===== config.mk =====
export PLATFORM = asap7
export DESIGN_NAME = chunked_add_sequencer
export DESIGN_NICKNAME = d
export VERILOG_FILES = /design/src/rtl/chunked_add_sequencer.sv
export SDC_FILE = /design/constraint.sdc
export NUM_CORES = 1
export LEC_CHECK = 0
export BUFFER_PORTS_ARGS = -buffer_cell BUFx2_ASAP7_75t_R
export CELL_PAD_IN_SITES_DETAIL_PLACEMENT = 1
export CELL_PAD_IN_SITES_GLOBAL_PLACEMENT = 1
export CORE_MARGIN = 2
export CORE_UTILIZATION = 46
export CORNER = BC
export CTS_CLUSTER_SIZE = 12
export DETAILED_ROUTE_END_ITERATION = 8
export PLACE_DENSITY_LB_ADDON = 0.1
export SETUP_SLACK_MARGIN = 20.0
export SLEW_MARGIN = 30
export SYNTH_ARGS = -nofsm -noshare
export SYNTH_HDL_FRONTEND = slang
export SYNTH_SLANG_ARGS = --single-unit

===== constraint.sdc =====
# times in ps, capacitances in fF
create_clock -name clk -period 680 [get_ports clk]
set_input_delay 102 -clock clk [delete_from_list [all_inputs] [get_ports clk]]
set_output_delay 102 -clock clk [all_outputs]
set_load 1 [all_outputs]

===== src/rtl/chunked_add_sequencer.sv =====
// chunked_add_sequencer: multi-cycle WIDTH-bit adder built from one shared
// CHUNK-bit ripple adder. Operands arrive over a valid/ready handshake, one
// CHUNK slice is added per cycle with the carry chained through a register,
// and the result is offered over a second valid/ready handshake.
// Optional feature macro: CHUNKED_ADD_SEQ_SUB_EN adds a 'sub' input that turns
// the operation into a - b (cout = 1 means no borrow).

// Plain CHUNK-bit ripple-carry adder, purely combinational.
module ripple_adder_generic #(
  parameter int W = 2
) (
  input  logic [W-1:0] a,
  input  logic [W-1:0] b,
  input  logic         cin,
  output logic [W-1:0] s,
  output logic         cout
);

  logic [W:0] c;

  // Ripple the carry bit by bit from the LSB.
  always_comb begin
    // NOTE: combinational blocks use blocking '=' so each bit sees the carry
    // computed for the previous bit within the same evaluation.
    c    = '0;
    s    = '0;
    c[0] = cin;
    for (int i = 0; i < W; i++) begin
      s[i]     = a[i] ^ b[i] ^ c[i];
      c[i + 1] = (a[i] & b[i]) | (c[i] & (a[i] ^ b[i]));
    end
    cout = c[W];
  end

endmodule

module chunked_add_sequencer #(
  parameter int WIDTH = 8,
  parameter int CHUNK = 2
) (
  input  logic             clk,
  input  logic             rst,
`ifdef CHUNKED_ADD_SEQ_SUB_EN
  input  logic             sub,
`endif
  input  logic             in_valid,
  output logic             in_ready,
  input  logic [WIDTH-1:0] a,
  input  logic [WIDTH-1:0] b,
  input  logic             cin,
  output logic             out_valid,
  input  logic             out_ready,
  output logic [WIDTH-1:0] sum,
  output logic             cout,
  output logic             busy
);

  localparam int N     = WIDTH / CHUNK;
  localparam int IDX_W = (N > 1) ? $clog2(N) : 1;
  localparam logic [IDX_W-1:0] IDX_LAST = IDX_W'(N - 1);

  localparam logic [1:0] ST_IDLE = 2'd0;
  localparam logic [1:0] ST_RUN  = 2'd1;
  localparam logic [1:0] ST_DONE = 2'd2;

  // Reject configurations where the slices would not tile the operand.
  if (CHUNK <= 0 || WIDTH <= 0 || (WIDTH % CHUNK) != 0) begin : g_bad_cfg
    $error("chunked_add_sequencer: WIDTH must be a positive multiple of CHUNK");
  end

  logic [1:0]       state_q, state_d;
  logic [WIDTH-1:0] a_q, a_d;
  logic [WIDTH-1:0] b_q, b_d;
  logic             carry_q, carry_d;
  logic [IDX_W-1:0] idx_q, idx_d;
  logic [WIDTH-1:0] sum_q, sum_d;
  logic             cout_q, cout_d;

  logic [WIDTH-1:0] b_load;
  logic             carry_load;
  logic [CHUNK-1:0] add_s;
  logic             add_c;

  // Subtraction is a + ~b + 1, so only the captured B and the initial carry
  // differ between the two operations.
`ifdef CHUNKED_ADD_SEQ_SUB_EN
  assign b_load     = sub ? ~b : b;
  assign carry_load = sub ? 1'b1 : cin;
`else
  assign b_load     = b;
  assign carry_load = cin;
`endif

  ripple_adder_generic #(.W(CHUNK)) u_adder (
    .a    (a_q[idx_q*CHUNK +: CHUNK]),
    .b    (b_q[idx_q*CHUNK +: CHUNK]),
    .cin  (carry_q),
    .s    (add_s),
    .cout (add_c)
  );

  // Next-state logic: accept in IDLE, one slice per cycle in RUN, hold in DONE.
  always_comb begin
    // NOTE: every signal assigned here gets a default first, so no path can
    // leave one unassigned and infer a latch.
    state_d = state_q;
    a_d     = a_q;
    b_d     = b_q;
    carry_d = carry_q;
    idx_d   = idx_q;
    sum_d   = sum_q;
    cout_d  = cout_q;
    case (state_q)
      ST_IDLE: begin
        if (in_valid) begin
          a_d     = a;
          b_d     = b_load;
          carry_d = carry_load;
          idx_d   = '0;
          state_d = ST_RUN;
        end
      end
      ST_RUN: begin
        sum_d[idx_q*CHUNK +: CHUNK] = add_s;
        carry_d = add_c;
        if (idx_q == IDX_LAST) begin
          cout_d  = add_c;
          idx_d   = '0;
          state_d = ST_DONE;
        end else begin
          idx_d = idx_q + 1'b1;
        end
      end
      ST_DONE: begin
        if (out_ready) begin
          state_d = ST_IDLE;
        end
      end
      default: state_d = ST_IDLE;
    endcase
  end

  // State registers with synchronous reset; reset wins over any handshake.
  always_ff @(posedge clk) begin
    // NOTE: sequential state uses non-blocking '<=' so all registers update
    // together from values sampled at the same edge.
    if (rst) begin
      state_q <= ST_IDLE;
      a_q     <= '0;
      b_q     <= '0;
      carry_q <= 1'b0;
      idx_q   <= '0;
      sum_q   <= '0;
      cout_q  <= 1'b0;
    end else begin
      state_q <= state_d;
      a_q     <= a_d;
      b_q     <= b_d;
      carry_q <= carry_d;
      idx_q   <= idx_d;
      sum_q   <= sum_d;
      cout_q  <= cout_d;
    end
  end

  assign in_ready  = (state_q == ST_IDLE);
  assign out_valid = (state_q == ST_DONE);
  assign busy      = (state_q == ST_RUN) || (state_q == ST_DONE);
  assign sum       = sum_q;
  assign cout      = cout_q;

endmodule


; Yosys cells after proc, flatten, opt, wreduce, memory -nomap -nowiden
; Cells that the tools add are included.
[op_classes]
addsub = 2
mux = 10
eq_ne = 6
shift = 4
n_bitwise = 10
n_reduce_logical = 7
[ops]
columns = cell, n
row1 = negator 3 -> 34 bit, 1
row2 = variable shift 2 x 34 -> 8 bit (first input constant), 1
row3 = indexed part select 2 x 34 -> 8 bit, 1
row4 = indexed part select 8 x 4 -> 2 bit, 2
row5 = 2-to-1 mux 2 bit, 5
row6 = bitwise mux 8 bit, 1
row7 = case mux 2 bit (3 select lines), 1
row8 = AND reduction 2 bit, 3
row9 = bitwise AND 1 bit, 4
row10 = equality test 2 bit (second input constant), 2
row11 = != test 2 bit (second input constant), 2
row12 = case mux 2 bit (2 select lines), 1
row13 = XOR 1 bit, 4
row14 = AND reduction 3 bit, 1
row15 = adder 2 x 1 -> 2 bit (second input constant), 1
row16 = equality test 2 x 1 -> 1 bit (second input constant), 1
row17 = zero test 2 bit, 1
row18 = != test 2 x 1 -> 1 bit (second input constant), 1
row19 = bitwise OR 1 bit, 2
row20 = case mux 1 bit (2 select lines), 1
row21 = nonzero test 2 bit, 1
row22 = logical OR 1 bit, 1
row23 = 2-to-1 mux 1 bit, 1
[totals]
register_bits = 30
word_cells = 46

; Longest topological paths before layout
; Gate-level depths: netlist of run 1.
[logic_depth]
depth_word = 7
depth_mapped = 10
mapped_depth_nobuf = 9

; Modules after synthesis
; Synthesis of run 1 repeated with hierarchy kept, for this count alone.
[unflattened]
cells_unflattened = 164
area_unflattened_um2 = 21.097
[by_module_without_submodules]
columns = module, seq_area_each_um2, n_inst, cells_each, area_each_um2
row1 = chunked_add_sequencer, 8.748, 1, 158, 20.397
row2 = ripple_adder_generic, 0.000, 1, 6, 0.700

; Worst setup path after synthesis of run 1
; Ideal clock, no wire load.
[synth_timing]
kind = flip-flop to flip-flop
from = register idx_q[0]
to = register sum_q[7] (netlist: sum[7])
setup_slack_ps = 402.7
setup_time_ps = 15.2
period_less_slack_ps = 277.3
arrival_ps = 262.1
n_path_buf = 1
stages_incl_launch_ff = 9
required_ps = 664.8
path_cell_list = DFFHQNx1 > BUFx2 > AND2x2 > AO21x1 > OA21x2 > FAx1 > FAx1 > NAND2x1 > OA211x2
[synth_via]
elab_chain_cells = 7
word_cells_on_any_way = 13
classes_between = add/sub (1) / shift (4) / mux (1) / bitwise (7)
[synth_lines]
columns = element, line
row1 = start: declaration, 75  ; logic [IDX_W-1:0] idx_q, idx_d;
row2 = start signal: assignment, 160  ; idx_q <= idx_d;
row3 = "indexed part select 8 x 4 -> 2 bit, on equally long branches", "95, 96"
row4 = XOR 1 bit, "29, 30"
row5 = bitwise AND 1 bit, 30  ; c[i + 1] = (a[i] & b[i]) | (c[i] & (a[i] ^ b[i]));
row6 = bitwise OR 1 bit, 30
row7 = XOR 1 bit, 29  ; s[i] = a[i] ^ b[i] ^ c[i];
row8 = indexed part select 2 x 34 -> 8 bit, 124  ; sum_d[idx_q*CHUNK +: CHUNK] = add_s;
row9 = bitwise mux 8 bit (*), 124
row10 = end signal: assignment, 161  ; sum_q <= sum_d;
row11 = end: declaration, 76  ; logic [WIDTH-1:0] sum_q, sum_d;
; Mark *: on every way between the ends. The rest lies on a longest branch, timed or not.
; A chain may end at the register's enable or synchronous reset.

; Worst setup path in the final report of run 1
[layout_timing]
from = register idx_q[0]
to = register sum_q[1] (netlist: sum[1])
; Same word-level chain as after synthesis.

==> run_results.csv, run 1 <==
group,metric,value,unit
status,outcome,"completed",
detailed_routing,wl_per_cell,1.77,um
timing,timing.fmax,3.13,GHz
clock_tree,root_buffer,"BUFx2",
setup_path,crit_path_start_kind,"register",
yosys,synth.most_common_cell,"DFFHQNx1",
power_and_ir_drop,leakage,14.9,nW
placed_design,pre_cts_ws,360,ps
clock_tree,clk_pin_slew,22,ps
yosys,synth_ff_type,"DFFHQNx1",
detailed_routing,viasPerCell,6.02,
clock_tree,hold_buffers,0,
grt,grt_pass1_vias,1486,
setup_path,critical_path.max_fanout,22,
floorplan,io_pins,33,
grt,grt_pass1_wl,685,um
floorplan,die-width,10.7,um
yosys,synthTopCellsByCount,"30 x DFFHQNx1, 28 x OA211x2, 24 x INVx1, 19 x NAND2x1, 15 x AO21x1",
setup_path,ff2ff_setup_slack,361,ps
clock_tree,h-tree-depth,2,
finish,antennaDiodeCount,0,
timing,finalSetupTns,0,ps
grt,grt_max_degree,28,
timing,setup_ws,361,ps
floorplan,die_height,10.7,um
timing,setup_viol,0,
hold_path,hold_class,"reg -> reg",
timing,slew_headroom,61.7,%
yosys,seq_area_frac_synth,41.8,%
clock_tree,clk_latency,36,ps
detailed_routing,via_count,1456,
floorplan,rows,24,
floorplan,core-area,43.4,um2
yosys,yosysTopAreaCellShare,41.8,%
timing,rsz0062_at_grt,"false",
yosys,netlist_area,21.0,um2
finish,ff_latch_area,8.75,um2
finish,finish.net_count,216,
timing,hold_violations,0,
detailed_routing,ant_nets,0,
clock_tree,cts_post_setup_buffers_inserted,0,
hold_path,min_path_cells,2,
floorplan,initial_core_util,48.3,%
setup_path,regToRegEndpoint,"sum[1]",
yosys,async_flop_share,0,%
finish,multiInputGateArea,10.2,um2
power_and_ir_drop,ir_drop,996,uV
yosys,ys.warnings.count,1,
setup_path,crit_arrival,349,ps
yosys,ys_ff_latch,30,
grt,grt-ovfl-total,0,
yosys,syn_nets,187,
clock_tree,cts_sinks,30,
clock_tree,cts_buffer_depth,2,
timing,fin_crit,319,ps
power_and_ir_drop,p_per_area,6110,nW/um2
finish,post_route_cells_drive_above_1_share,41.8,%
yosys,syn_avg_cell_area,0.128,um2
timing,drv_slew,0,
setup_path,crit_type,"reg -> reg",
timing,finClkSkew,2.61,ps
setup_path,cp-end-kind,"register",
setup_path,reg2reg_depth,7,
placed_design,placed_cell_area,23.7,um2
timing,period_share,47.0,%
yosys,syn_inst,164,
clock_tree,cts_resized,0,
setup_path,worstReg2RegStart,"idx_q[0]",
finish,stdcell_area,24.4,um2
clock_tree,cts_tree,"built",
setup_path,cp-endpoint,"sum[1]",
run,max_cap_viol_count,0,
timing,worst_pin_slew,123,ps
placed_design,port-buffer-count,32,
yosys,synth.area.top_cells,"DFFHQNx1 42%, OA211x2 16%, NAND2x1 7.9%, AO21x1 6.3%, INVx1 5.0%",
grt,grt_usage,4.77,%
placed_design,gp_congestion,0.502,
floorplan,dieArea,116,um2
hold_path,hold_path_startpoint,"sum[4]",
setup_path,startpoint,"idx_q[0]",
clock_tree,cts-buffers-inserted,5,
yosys,synth_cell_types,22,
setup_path,required,709,ps
finish,fillCellCount,329,
detailed_routing,wirelength,429,um
detailed_routing,first_pass_iters,3,
finish,syn_to_final_growth,16.6,%
detailed_routing,drc_errors,0,
placed_design,hpwl,338,um
yosys,synth_area_leader_cell,"DFFHQNx1",
detailed_routing,drtIter0Drc,46,
## worst min path at each step
stage | end
after floorplan | sum[4]
after global placement | sum[4]
after detailed placement | sum[4]
after CTS | sum[4]
after global routing | sum[4]
final | sum[4]
## cells in the final DEF, fill, tap and decap left out, types with 2 or more instances in the layout
master | Yosys | final
BUFx4f | 0 | 3
AO21x1 | 15 | 15
OA21x2 | 4 | 4
FAx1 | 2 | 2
OAI21x1 | 2 | 2
OR3x1 | 5 | 5
AND3x1 | 5 | 5
OA211x2 | 28 | 28
DFFHQNx1 | 30 | 30
OR4x1 | 2 | 2
AND2x2 | 5 | 5
AND4x1 | 2 | 2
INVx1 | 24 | 24
BUFx2 | 6 | 37
NAND2x1 | 19 | 19
NOR2x1 | 6 | 6
## state kept, by name, summed over array words and instances, names as in the netlist
name,cells
b_q,8
state_q,2
sum,8
a_q,8
carry_q,1
idx_q,2
cout,1
## where the power goes
group          switching (mW)  total, mW  internal, mW
combinational          0.0141     0.0300        0.0159
clock                  0.0231     0.0436        0.0204
sequential            0.00414     0.0758        0.0717
## metrics by stage
stage                     power (mW)  instances  util [%]  hold slack (ps)
after floorplan                0.103        164         -             41.7
after global placement         0.108        234      54.7             43.3
after detailed placement       0.109        234      54.7             44.6
after CTS                      0.150        242      56.3             45.3
after global routing           0.154        242      56.3             48.4
final                          0.149        242      56.3             44.7
## layout make-up
type,count,area share (%)
Multi-Input combinational cell,100,41.7
Sequential cell,30,35.8
Timing Repair Buffer,32,9.55
Tap cell,48,5.73
Inverter,24,4.30
Clock buffer,8,2.92
## cells by family after synthesis
logic type      Yosys count  share of synthesized area, %
compound gates           50                          25.5
simple gates             47                          20.5
buf+inv                  34                          9.60
flops                    30                          41.8
fa+ha+maj                 2                          1.95
xor+xnor                  1                         0.765
## per-layer routing
layer / vias to the layer above / wire (um) / GRT usage [%]
M7: - / 0 / 0
M6: 0 / 0 / 0
M5: 0 / 24 / 2.12
M4: 22 / 35 / 2.88
M3: 56 / 216 / 9.94
M2: 771 / 153 / 8.30
M1: 607 / - / -
## critical path, cell delays in order (launching register included)
cell and delay, ps:
DFFHQNx1 89, INVx1 27, AO21x1 23, OA21x2 19, FAx1 24, FAx1 81
NAND2x1 23, OA211x2 22
Power figures use the tool's default switching activity.
==> run 2: changes to the inputs <==
--- a/config.mk
+++ b/config.mk
@@ -5,11 +5,12 @@
 export SDC_FILE = /design/constraint.sdc
 export NUM_CORES = 1
 export LEC_CHECK = 0
+export ABC_AREA = 1
 export BUFFER_PORTS_ARGS = -buffer_cell BUFx2_ASAP7_75t_R
 export CELL_PAD_IN_SITES_DETAIL_PLACEMENT = 1
 export CELL_PAD_IN_SITES_GLOBAL_PLACEMENT = 1
 export CORE_MARGIN = 2
-export CORE_UTILIZATION = 46
+export CORE_UTILIZATION = 44
 export CORNER = BC
 export CTS_CLUSTER_SIZE = 12
 export DETAILED_ROUTE_END_ITERATION = 8
==> constraint.sdc (replaced) <==
# times in ps, capacitances in fF
create_clock -name clk -period 300 [get_ports clk]
set_input_delay 45 -clock clk [delete_from_list [all_inputs] [get_ports clk]]
set_output_delay 45 -clock clk [all_outputs]
set_load 1 [all_outputs]
==> run_results.csv, run 2 <==
group,metric,value,unit
finish,final_util,52.9,%
floorplan,rows,27,
floorplan,io_pins,33,
clock_tree,cts-buffers-inserted,5,
placed_design,gp_congestion,0.529,
yosys,synth_ff_type,"DFFHQNx1",
power_and_ir_drop,swShare,31.5,%
yosys,async_flop_share,0,%
status,outcome,"completed",
setup_path,crit_arrival,287,ps
timing,setup_ws,37.2,ps
power_and_ir_drop,internal_power,0.253,mW
floorplan,initial_core_util,45.7,%
setup_path,required,324,ps
floorplan,dieArea,133,um2
timing,setup_viol,0,
detailed_routing,via_count,1555,
power_and_ir_drop,combPwrFrac,24.2,%
floorplan,die_height,11.5,um
detailed_routing,drtIter0Drc,9,
detailed_routing,drc_errors,0,
detailed_routing,first_pass_iters,3,
setup_path,critical_path.max_fanout,4,
power_and_ir_drop,leakage,17.2,nW
setup_path,cp-end-kind,"register",
clock_tree,cts_buffer_depth,2,
finish,layout_common_cells,"38 x BUFx2, 29 x DFFHQNx1, 27 x INVx1, 24 x NAND2x1, 19 x OAI21x1",
yosys,netlist_area,24.8,um2
setup_path,crit_type,"reg -> reg",
yosys,syn_inst,187,
clock_tree,clk_latency,37,ps
grt,grt_max_degree,25,
detailed_routing,wirelength,485,um
clock_tree,cts_tree,"built",
placed_design,placed_cell_area,27.8,um2
finish,antennaDiodeCount,0,
timing,hold_violations,0,
timing,worst_pin_slew,101,ps
yosys,synth_area_leader_cell,"DFFHQNx1",
yosys,syn_nets,210,
clock_tree,h-tree-depth,2,
power_and_ir_drop,pwr-share-seq,46.0,%
detailed_routing,wl_per_cell,1.77,um
timing,drv_slew,0,
grt,grt_usage,4.54,%
timing,timing.fmax,3.81,GHz
yosys,yosysTopAreaCellShare,35.2,%
finish,post_route_cells_drive_above_1_share,33.2,%
timing,finalSetupTns,0,ps
detailed_routing,wl_m2,194,um
detailed_routing,viasPerCell,5.68,
yosys,synthTopCellsByCount,"30 x DFFHQNx1, 27 x INVx1, 24 x NAND2x1, 19 x OAI21x1, 18 x AOI21x1",
power_and_ir_drop,ir_drop,2210,uV
clock_tree,clk_pin_slew,22,ps
placed_design,hpwl,390,um
floorplan,die-width,11.5,um
clock_tree,hold_buffers,0,
setup_path,max_stage_delay,57,ps
setup_path,cp_top_family,"buffers and inverters",
clock_tree,cts_sinks,30,
yosys,synth.area.top_cells,"DFFHQNx1 35%, OAI21x1 8.9%, AOI21x1 8.5%, NAND2x1 8.5%, NOR2x2 5.3%",
yosys,syn_avg_cell_area,0.133,um2
power_and_ir_drop,p_per_area,12900,nW/um2
detailed_routing,top_layer,"M5",
run,max_cap_viol_count,0,
detailed_routing,ant_nets,0,
finish,finish.net_count,242,
power_and_ir_drop,clkPwrFrac,29.8,%
timing,fin_crit,263,ps
grt,grt_pass1_vias,1617,
placed_design,port-buffer-count,32,
yosys,seq_area_frac_synth,35.2,%
detailed_routing,route.m4.wl,47,um
detailed_routing,dr_wl_m3,216,um
floorplan,core-area,54.3,um2
setup_path,path_buf_inv,4,
timing,rsz0062_at_grt,"false",
power_and_ir_drop,power.net_switching,0.117,mW
grt,grt_pass1_wl,782,um
setup_path,path_cells,"INVx1 -> NAND2x1 -> BUFx3 -> INVx4 -> AOI22x1 -> NAND2x1 -> FAx1 -> INVx1 -> NAND3x1 -> AOI21x1",
placed_design,pre_cts_ws,13.9,ps
finish,stdcell_area,28.7,um2
timing,period_share,87.6,%
timing,finClkSkew,3.14,ps
yosys,ys.warnings.count,1,
setup_path,crit_path_start_kind,"register",
finish,final_common_cell,"BUFx2",
yosys,synth.most_common_cell,"DFFHQNx1",
clock_tree,root_buffer,"BUFx2",
grt,grt-ovfl-total,0,
hold_path,hold_class,"in -> reg",
yosys,ys_ff_latch,30,
setup_path,slowest_stage,"DFFHQNx1",
yosys,synth_cell_types,24,
timing,slew_headroom,68.4,%
finish,syn_to_final_growth,15.7,%
## run 2: per-stage QoR
| stage | hold WS (ps) | std cells | total power [mW] |
|---|---|---|---|
| after global placement | 43.3 | 265 | 0.262 |
| after floorplan | 44.5 | 187 | 0.251 |
| after detailed placement | 43.8 | 265 | 0.263 |
| after global routing | 18.6 | 274 | 0.381 |
| final | 20.4 | 274 | 0.370 |
| after CTS | 19.3 | 274 | 0.372 |
## run 2: logic make-up (layout without fill, tap and decap cells)
group,Yosys count,count (layout),share of synthesized area (%)
buffers and inverters,40,73,10.0
DFF,30,30,35.2
and+or+nand+nor,68,68,30.3
AOI/OAI and AO/OA,47,47,22.8
adders and majority gates,2,2,1.64
## run 2: power by group through the flow
stage	clock (mW)	sequential, mW	combinational, mW
floorplan	0	0.172	0.0784
global placement	0	0.176	0.0865
detailed placement	0	0.176	0.0877
CTS	0.111	0.170	0.0903
global route	0.116	0.170	0.0942
finish	0.110	0.170	0.0896
## run 2: cell type report
class | instances | area (um2)
Fill cell | 384 | 25.6
Multi-Input combinational cell | 117 | 13.6
Tap cell | 54 | 1.57
Inverter | 31 | 1.50
Timing Repair Buffer | 34 | 2.51
Clock buffer | 8 | 0.787
Sequential cell | 30 | 8.76
## run 2: timing repair
| item | CTS | global route |
|---|---|---|
| setup buffers | 1 | 0 |
| endpoints found under the setup margin | 3 | 3 |
| gates resized for setup | 0 | 1 |
| pin swaps | 1 | 0 |
## run 2: metal layers
metal	GRT usage (%)	up-vias
M7	0	-
M6	0	0
M5	1.95	0
M4	2.91	22
M3	8.35	74
M2	9.12	815
M1	-	644
## run 2: worst paths after layout
| kind | cells past startpoint | end | slack, ps | startpoint |
|---|---|---|---|---|
| worst max register to register | 10 | sum[1] | 37 | idx_q[1] |
| worst max-delay path | 10 | sum[1] | 37 | idx_q[1] |
| worst min-delay path | 3 | b_q[0] | 20 | b[0] |
| worst min register to register | 3 | sum[0] | 43 | sum[0] |
## run 2: worst min-delay path, stage by stage
cell and delay, ps:
BUFx2 11, OAI21x1 8, NOR2x1 7
==> run 3: changes to the inputs <==
--- a/config.mk
+++ b/config.mk
@@ -7,14 +7,13 @@
 export LEC_CHECK = 0
 export ABC_AREA = 1
 export BUFFER_PORTS_ARGS = -buffer_cell BUFx2_ASAP7_75t_R
-export CELL_PAD_IN_SITES_DETAIL_PLACEMENT = 1
-export CELL_PAD_IN_SITES_GLOBAL_PLACEMENT = 1
 export CORE_MARGIN = 2
-export CORE_UTILIZATION = 44
+export CORE_UTILIZATION = 56
 export CORNER = BC
 export CTS_CLUSTER_SIZE = 12
 export DETAILED_ROUTE_END_ITERATION = 8
-export PLACE_DENSITY_LB_ADDON = 0.1
+export PLACE_DENSITY = 0.81
+export REMOVE_ABC_BUFFERS = 1
 export SETUP_SLACK_MARGIN = 20.0
 export SLEW_MARGIN = 30
 export SYNTH_ARGS = -nofsm -noshare
==> run_results.csv, run 3 (same netlist as run 2, synthesis figures left out) <==
group,metric,value,unit
status,outcome,"completed",
run,max_cap_viol_count,0,
setup_path,path_buf_inv,2,
clock_tree,hold_buffers,0,
power_and_ir_drop,ir_drop,2510,uV
timing,setup_viol,0,
floorplan,rows,24,
finish,stdcell_area,28.6,um2
hold_path,min_path_cells,3,
detailed_routing,via_count,1579,
grt,grt_usage,5.22,%
grt,grt_max_degree,25,
setup_path,reg2reg_depth,9,
finish,post_route_cells_drive_above_1_share,32.4,%
finish,syn_to_final_growth,15.0,%
clock_tree,cts-buffers-inserted,5,
setup_path,crit_arrival,295,ps
floorplan,io_pins,33,
timing,hold_violations,0,
placed_design,placed_cell_area,27.6,um2
detailed_routing,wl_m2,155,um
setup_path,path_cells,"INVx1 -> NAND2x1 -> OAI22x1 -> NOR2x1 -> FAx1 -> FAx1 -> INVx1 -> NAND3x1 -> AOI21x1",
setup_path,crit_path_start_kind,"register",
hold_path,hold_class,"in -> reg",
grt,grt-ovfl-total,0,
detailed_routing,first_pass_iters,2,
setup_path,regToRegEndpoint,"sum[3]",
placed_design,port-buffer-count,32,
floorplan,die_height,10.7,um
clock_tree,h-tree-depth,2,
finish,final_common_cell,"BUFx2",
detailed_routing,route.m4.wl,43,um
setup_path,critical_path.max_fanout,5,
detailed_routing,drtIter0Drc,24,
hold_path,min_to,"a_q[4]",
power_and_ir_drop,p_per_area,13400,nW/um2
detailed_routing,viasPerCell,5.91,
setup_path,required,324,ps
grt,grt_pass1_vias,1601,
timing,worst_pin_slew,98.3,ps
detailed_routing,wirelength,450,um
floorplan,initial_core_util,58.2,%
setup_path,slowest_stage,"DFFHQNx1",
timing,finClkSkew,3.79,ps
setup_path,crit_type,"reg -> reg",
finish,final_util,66.9,%
clock_tree,root_buffer,"BUFx2",
timing,drv_slew,0,
detailed_routing,drc_errors,0,
hold_path,hold_path_startpoint,"a[4]",
timing,finalSetupTns,0,ps
floorplan,core-area,42.7,um2
timing,rsz0062_at_grt,"false",
floorplan,dieArea,114,um2
placed_design,gp_congestion,0.507,
timing,fin_crit,271,ps
finish,fillCellCount,227,
clock_tree,clk_pin_slew,24,ps
placed_design,pre_cts_ws,12.8,ps
timing,setup_ws,29.3,ps
clock_tree,cts_sinks,30,
detailed_routing,dr_wl_m3,213,um
clock_tree,cts_buffer_depth,2,
finish,finish.net_count,241,
setup_path,max_stage_delay,58,ps
setup_path,cp-end-kind,"register",
setup_path,ff2ff_setup_slack,29,ps
detailed_routing,wl_per_cell,1.69,um
finish,layout_common_cells,"37 x BUFx2, 30 x DFFHQNx1, 27 x INVx1, 24 x NAND2x1, 19 x OAI21x1",
timing,timing.fmax,3.69,GHz
clock_tree,clk_latency,38,ps
grt,grt_pass1_wl,746,um
finish,antennaDiodeCount,0,
power_and_ir_drop,leakage,17.2,nW
setup_path,worstReg2RegStart,"idx_q[1]",
clock_tree,cts_tree,"built",
setup_path,cp_top_family,"adder cells",
detailed_routing,ant_nets,0,
timing,period_share,90.2,%
finish,ff_latch_area,8.75,um2
timing,slew_headroom,69.3,%
finish,multiInputGateArea,13.6,um2
floorplan,die-width,10.7,um
placed_design,hpwl,364,um
==> run 3: cell count changes in the layout (fill, tap and decap cells not counted), sizes merged <==
cell / previous run / this run
BUF: 42 / 40
INV: 31 / 32
==> run 3: worst reg2reg max path, stage by stage (launching register included) <==
cell      delay [ps]
DFFHQNx1          58
INVx1             22
NAND2x1           34
OAI22x1           16
NOR2x1            13
FAx1              21
FAx1              46
INVx1             26
NAND3x1           12
AOI21x1           10
==> run 3: cell type report <==
type	instances	area share, %
Clock inverter	1	0.255
Clock buffer	7	2.91
Multi-Input combinational cell	117	47.6
Sequential cell	30	30.6
Timing Repair Buffer	33	8.47
Tap cell	48	4.90
Inverter	31	5.26
==> run 3: repair_timing <==
action | 4_1_cts | 5_1_grt
gates resized for setup | 0 | 0
setup buffers | 1 | 0
endpoints found under the setup margin | 3 | 0
==> run 3: how the worst max path moves through the flow <==
stage / start / end / slack (ps) / cells after the start
5_1_grt: idx_q[1] / sum[3] / 22 / 9
6_report: idx_q[1] / sum[3] / 29 / 9
3_5_place_dp: idx_q[1] / sum[0] / 13 / 7
4_1_cts: idx_q[1] / sum[3] / 30 / 9
2_1_floorplan: idx_q[1] / sum[4] / 37 / 7
3_3_place_gp: idx_q[1] / sum[0] / 23 / 7
==> run 3: metal layers <==
layer  track usage, %  vias up  share of wire [%]
M7                  0        -                  0
M6                  0        0                  0
M5               3.10        0                8.2
M4               2.44       27                9.6
M3               10.3       80                 47
M2               9.76      830                 34
M1                  -      642                  -
==> run 3: stage by stage <==
| stage | hold slack (ps) | std cells | total power, mW |
|---|---|---|---|
| finish | 19.3 | 267 | 0.384 |
| global route | 18.8 | 267 | 0.394 |
| CTS | 18.9 | 267 | 0.385 |
| detailed placement | 44.3 | 258 | 0.262 |
| global placement | 43.5 | 258 | 0.261 |
| floorplan | 39.7 | 178 | 0.243 |
==> run 3: power breakdown <==
part	switching [mW]	internal, mW	total [mW]
Combinational	0.0549	0.0341	0.0890
Sequential	0.00810	0.162	0.170
Clock	0.0562	0.0690	0.125
Total	0.119	0.265	0.384
